[config.mk]
export PLATFORM = asap7
export DESIGN_NAME = mario_obj_dma_ctrl
export DESIGN_NICKNAME = d
export VERILOG_FILES = /design/src/rtl/mario_obj_dma_ctrl.sv
export SDC_FILE = /design/constraint.sdc
export NUM_CORES = 1
export LEC_CHECK = 0
export BUFFER_PORTS_ARGS = -buffer_cell BUFx2_ASAP7_75t_R
export CORE_MARGIN = 1.5
export CORE_UTILIZATION = 55
export CORNER = BC
export CTS_CLUSTER_DIAMETER = 15
export DETAILED_ROUTE_END_ITERATION = 16
export GPL_ROUTABILITY_DRIVEN = 0
export PLACE_DENSITY_LB_ADDON = 0.1
export SLEW_MARGIN = 20
export SYNTH_ARGS = -nofsm -noshare
export SYNTH_HDL_FRONTEND = slang
export SYNTH_SLANG_ARGS = --single-unit
export TNS_END_PERCENT = 20
[constraint.sdc]
# times in ps, capacitances in fF
create_clock -name I_CLK -period 510 [get_ports I_CLK]
set_input_delay 76.5 -clock I_CLK [delete_from_list [all_inputs] [get_ports I_CLK]]
set_output_delay 76.5 -clock I_CLK [all_outputs]
set_load 2 [all_outputs]
[src/rtl/mario_obj_dma_ctrl.sv]
// Once-per-frame object DMA: on the falling edge of vertical blank, borrows the CPU
// bus via BUSRQ/BUSAK and copies XFER_LEN bytes from SRC_BASE into the object buffer.
module mario_obj_dma_ctrl #(
  parameter logic [15:0] SRC_BASE = 16'h6900,
  parameter int          XFER_LEN = 384
) (
  input  logic        I_CLK,
  input  logic        I_RST_n,
  input  logic        I_CEN,
  input  logic        I_V_BLANKn,
  input  logic        I_ENABLE,
  output logic        O_BUSRQn,
  input  logic        I_BUSAKn,
  output logic [15:0] O_SRC_ADDR,
  output logic        O_SRC_RDn,
  input  logic [7:0]  I_SRC_DATA,
  output logic [8:0]  O_DST_ADDR,
  output logic [7:0]  O_DST_DATA,
  output logic        O_DST_WE,
  output logic        O_BUSY,
  output logic        O_DONE
);

  typedef enum logic [2:0] {
    S_IDLE    = 3'd0,
    S_REQ     = 3'd1,
    S_READ    = 3'd2,
    S_WRITE   = 3'd3,
    S_RELEASE = 3'd4
  } state_t;

  localparam logic [8:0] LAST = 9'(XFER_LEN - 1);

  state_t     state;
  logic [8:0] cnt;
  logic       vbl_hist;
  logic [8:0] cnt_nxt;
  logic       trigger;

  assign cnt_nxt = cnt + 9'd1;
  assign trigger = vbl_hist && !I_V_BLANKn && I_ENABLE && (state == S_IDLE);

  // Bus handshake: BUSRQn is held low from REQ until the last byte is written;
  // a read is only started on a CEN edge that samples BUSAKn low, and the bus
  // counts as returned only once BUSAKn is sampled high again in RELEASE.
  always_ff @(posedge I_CLK or negedge I_RST_n) begin
    if (!I_RST_n) begin
      state      <= S_IDLE;
      cnt        <= 9'd0;
      vbl_hist   <= 1'b1;
      O_BUSRQn   <= 1'b1;
      O_SRC_RDn  <= 1'b1;
      O_SRC_ADDR <= SRC_BASE;
      O_DST_ADDR <= 9'd0;
      O_DST_DATA <= 8'd0;
      O_DST_WE   <= 1'b0;
      O_BUSY     <= 1'b0;
      O_DONE     <= 1'b0;
    end else begin
      // DONE is a single system-clock pulse, so it clears on every edge.
      O_DONE <= 1'b0;
      if (I_CEN) begin
        vbl_hist <= I_V_BLANKn;
        case (state)
          S_IDLE: begin
            if (trigger) begin
              cnt      <= 9'd0;
              state    <= S_REQ;
              O_BUSRQn <= 1'b0;
              O_BUSY   <= 1'b1;
            end
          end
          S_REQ: begin
            if (!I_BUSAKn) begin
              state      <= S_READ;
              O_SRC_RDn  <= 1'b0;
              O_SRC_ADDR <= SRC_BASE + {7'd0, cnt};
            end
          end
          S_READ: begin
            // The read finishes even if acknowledge was lost during it.
            state      <= S_WRITE;
            O_DST_DATA <= I_SRC_DATA;
            O_DST_ADDR <= cnt;
            O_DST_WE   <= 1'b1;
            O_SRC_RDn  <= 1'b1;
          end
          S_WRITE: begin
            O_DST_WE <= 1'b0;
            if (cnt == LAST) begin
              state    <= S_RELEASE;
              O_BUSRQn <= 1'b1;
            end else begin
              cnt <= cnt_nxt;
              if (!I_BUSAKn) begin
                state      <= S_READ;
                O_SRC_RDn  <= 1'b0;
                O_SRC_ADDR <= SRC_BASE + {7'd0, cnt_nxt};
              end else begin
                state <= S_REQ;
              end
            end
          end
          S_RELEASE: begin
            if (I_BUSAKn) begin
              state  <= S_IDLE;
              O_BUSY <= 1'b0;
              O_DONE <= 1'b1;
            end
          end
          default: state <= S_IDLE;
        endcase
      end
    end
  end

endmodule

==> out/qor.yml <==
timing:
  finalSetupViolations: 0
  grt_setup_unrepaired: "no"
  hold-worst-slack_ps: 40.0
  slew_viol_final: 0
  max_slew_margin_pct: 52.3
  tightestPinTransition_ps: 153
  totalNegativeSetupSlack_ps: 0
  hold_viol: 0
  final_period_minus_worst_setup_slack_ps: 246
  setup_ws_ps: 264
  max_freq_mhz: 4060
  final.setup_skew_ps: 4.30
  layout_worst_path_cycle_share_pct: 48.3
run_status:
  run_status: "complete, no violations"
placed_design:
  pre_cts_setup_slack_ps: 262
  place_hpwl_um: 499
  number_of_port_buffers: 45
  dpl_cell_area_um2: 42.8
  placed_cells: 410
cts:
  cts_htree_levels: 2
  ctsLongestPathBuffers: 2
  clock-root-buffer: "BUFx2"
  tritoncts: "built"
  cts_made_buffers: 5
  clock_latency_ps: 41
  cts.sinks: 45
  cts_hold_repair.buffers: 0
  worst_setup_hold_path_clk_slew_ps: 31
  cts_resizes: 0
  postCtsSetupRepairBufs: 0
drt:
  drt-wirelength-per-cell_um: 1.54
  dr.first_iter.drc_count: 91
  remaining_routing_drc_violations: 0
  drtPass1Iterations: 2
  detail_route.wirelength_um: 643
  m3_wirelength_um: 299
  m4_length_um: 68
  vias: 2539
  vias_per_cell: 6.07
  wirelength_m2_um: 251
  drtAntennaViolNets: 0
logic_synthesis:
  yosys_register_bits: 45
  netlist_area_um2: 37.7
  gate_count_after_technology_mapping: 278
  synth_area_per_cell_um2: 0.136
  asyncSetResetFlopFracSynth_pct: 100
  post_synth_num_cell_types: 39
  yosys_warnings: 1
  postSynth.topFlopCell: "DFFASRHQNx1"
  share_of_the_yosys_chip_area_belonging_to_registers_pct: 45.2
setup_path:
  maximum_fanout_along_the_worst_path: 19
  worst-r2r-cell-count: 5
  regToRegSetupSlack_ps: 264
  setup.worst_path.end_class: "flop"
  cp_cell_sequence: "INVx1 > OR4x1 > OA211x2 > OR2x2 > OAI21x1"
  cp_slowest_stage_delay_ps: 87
  cp-start-kind: "flop"
  worst_setup_path_startpoint: "state[2]$_DFFE_PN0P_"
  worst-setup-path-type: "reg2reg"
  worst-endpoint-arrival_ps: 273
  worstSetupEndpoint: "cnt[0]$_DFFE_PN0P_"
  worst_ep_required_time_ps: 537
  regToRegStartpoint: "state[2]$_DFFE_PN0P_"
  crit_slowest_cell: "DFFASRHQNx1"
  worstReg2RegEnd: "cnt[0]$_DFFE_PN0P_"
global_route:
  gr_util_all_layers_pct: 6.40
  grt_first_pass_wirelength_um: 1060
  grt_max_degree: 46
  gr-total-overflow: 0
  grt_pass1_vias: 2307
cells_and_area:
  area_growth_syn_to_layout_pct: 15.5
  drive_above_1_share_pct: 31.3
  instances_no_fill: 418
  post-route-cell-area_um2: 43.6
  final_net_count: 371
  fillCellCount: 432
  num_antenna_cells: 0
power_and_ir_drop:
  power.ir.vdd_worst_v: 0.00196
  pwr_density_cell_nw_per_um2: 11500
  cellLeakagePower_nw: 22.2
floorplan:
  die_width_um: 11.3
  core_area_um2: 66.9
  placement_rows: 30
  io_pins: 52
  start_util_pct: 56.4
  design.die.area_um2: 127
  chipHeight_um: 11.3
worst_hold_path:
  hold_path.class: "reg2reg"
flow_run:
  maxCapViolations: 0
where the power goes:
group	total (W)	leakage, nW	switching, W	internal [W]
clock	0.0000732	0.544	0.0000443	0.0000289
combinational	0.000199	16.7	0.0000967	0.000102
sequential	0.000228	5.00	0.0000549	0.000173
total	0.000499	22.2	0.000196	0.000303
cell type report:
| cell class | instances | area, um2 | area share [%] |
|---|---|---|---|
| inverter | 45 | 1.97 | 4.52 |
| clock inverter | 2 | 0.146 | 0.335 |
| tie | 51 | 2.23 | 5.12 |
| sequential | 45 | 17.1 | 39.2 |
| timing repair buffer | 45 | 3.28 | 7.53 |
| tap | 60 | 1.75 | 4.02 |
| multi-input combinational | 164 | 16.5 | 38.0 |
| clock buffer | 6 | 0.598 | 1.37 |
sequential cells by signal (all words and copies together), names as in the netlist:
name / flops
O_BUSY: 1
O_SRC_RDn: 1
state: 3
O_DST_DATA: 8
O_DONE: 1
O_DST_ADDR: 9
O_DST_WE: 1
O_SRC_ADDR: 10
O_BUSRQn: 1
cnt: 9
vbl_hist: 1
worst max-delay path, delay by kind of cell (launching register included):
family	cells	cell delay (ps)
AND/OR/NAND/NOR	2	65
buffers and inverters	1	30
AO/OA/AOI/OAI	2	47
flip-flops	1	87
worst min-delay path by stage:
stage	from	to	slack, ps	cells past startpoint
finish	O_BUSRQn$_DFFE_PN1P_	O_BUSRQn$_DFFE_PN1P_	40	1
global route	O_SRC_ADDR[3]$_DFFE_PN0P_	O_SRC_ADDR[3]$_DFFE_PN0P_	42	1
detailed placement	O_BUSRQn$_DFFE_PN1P_	O_BUSRQn$_DFFE_PN1P_	40	1
floorplan	O_SRC_ADDR[3]$_DFFE_PN0P_	O_SRC_ADDR[3]$_DFFE_PN0P_	38	1
global placement	O_SRC_ADDR[3]$_DFFE_PN0P_	O_SRC_ADDR[3]$_DFFE_PN0P_	39	1
CTS	O_SRC_ADDR[3]$_DFFE_PN0P_	O_SRC_ADDR[3]$_DFFE_PN0P_	40	1
logic make-up (layout without fill, tap and decap cells):
kind of cell | count (synthesis) | count (layout) | share of synthesized area [%]
flops | 45 | 45 | 45.2
buf+inv | 67 | 98 | 10.7
simple gates | 85 | 85 | 21.4
other cells | 2 | 51 | 0.232
xor+xnor | 3 | 3 | 1.31
compound gates | 76 | 76 | 21.1
placed cells by master, fill, tap and decap left out, types with 2 or more instances in the layout:
master	instances
AND2x2	18
AND3x1	5
AND4x1	5
AND5x1	3
AO21x1	29
AO221x1	2
AOI21x1	6
BUFx2	50
DFFASRHQNx1	45
INVx1	45
INVx3	2
NAND2x1	21
NOR2x1	10
OA211x2	5
OA21x2	18
OAI21x1	11
OR2x2	6
OR3x1	5
OR3x4	2
OR4x1	2
OR4x2	2
TIEHIx1	48
TIELOx1	3
cells in the mapped netlist, types with 2 or more instances:
cell / n / share of area (%)
DFFASRHQNx1: 45 / 45
INVx1: 45 / 5.2
AO21x1: 29 / 6.7
NAND2x1: 21 / 4.9
AND2x2: 18 / 4.2
OA21x2: 18 / 4.9
BUFx2: 12 / 2.3
OAI21x1: 11 / 3.4
NOR2x1: 10 / 2.3
AOI21x1: 6 / 1.9
OR2x2: 6 / 1.4
AND3x1: 5 / 1.2
AND4x1: 5 / 1.4
OA211x2: 5 / 1.5
OR3x1: 5 / 1.2
BUFx6f: 4 / 1.5
AND5x1: 3 / 0.93
BUFx3: 3 / 0.70
BUFx4f: 3 / 0.93
AO221x1: 2 / 0.77
OR3x4: 2 / 0.70
OR4x1: 2 / 0.54
OR4x2: 2 / 0.62
layer usage:
metal	track usage, %	vias to the layer above	share of wire [%]
M2	14.8	1366	39
M7	0	-	0
M3	12.0	142	47
M6	0	0	0
M4	2.83	28	11
M5	1.83	0	3.6
M1	-	1003	-
per-stage QoR:
stage	util, %	power, W
after global routing	65.1	0.000519
after detailed placement	64.0	0.000432
final	65.1	0.000499
after global placement	64.0	0.000429
after floorplan	-	0.000403
after CTS	65.1	0.000503
(Power assumes the default switching activity.)
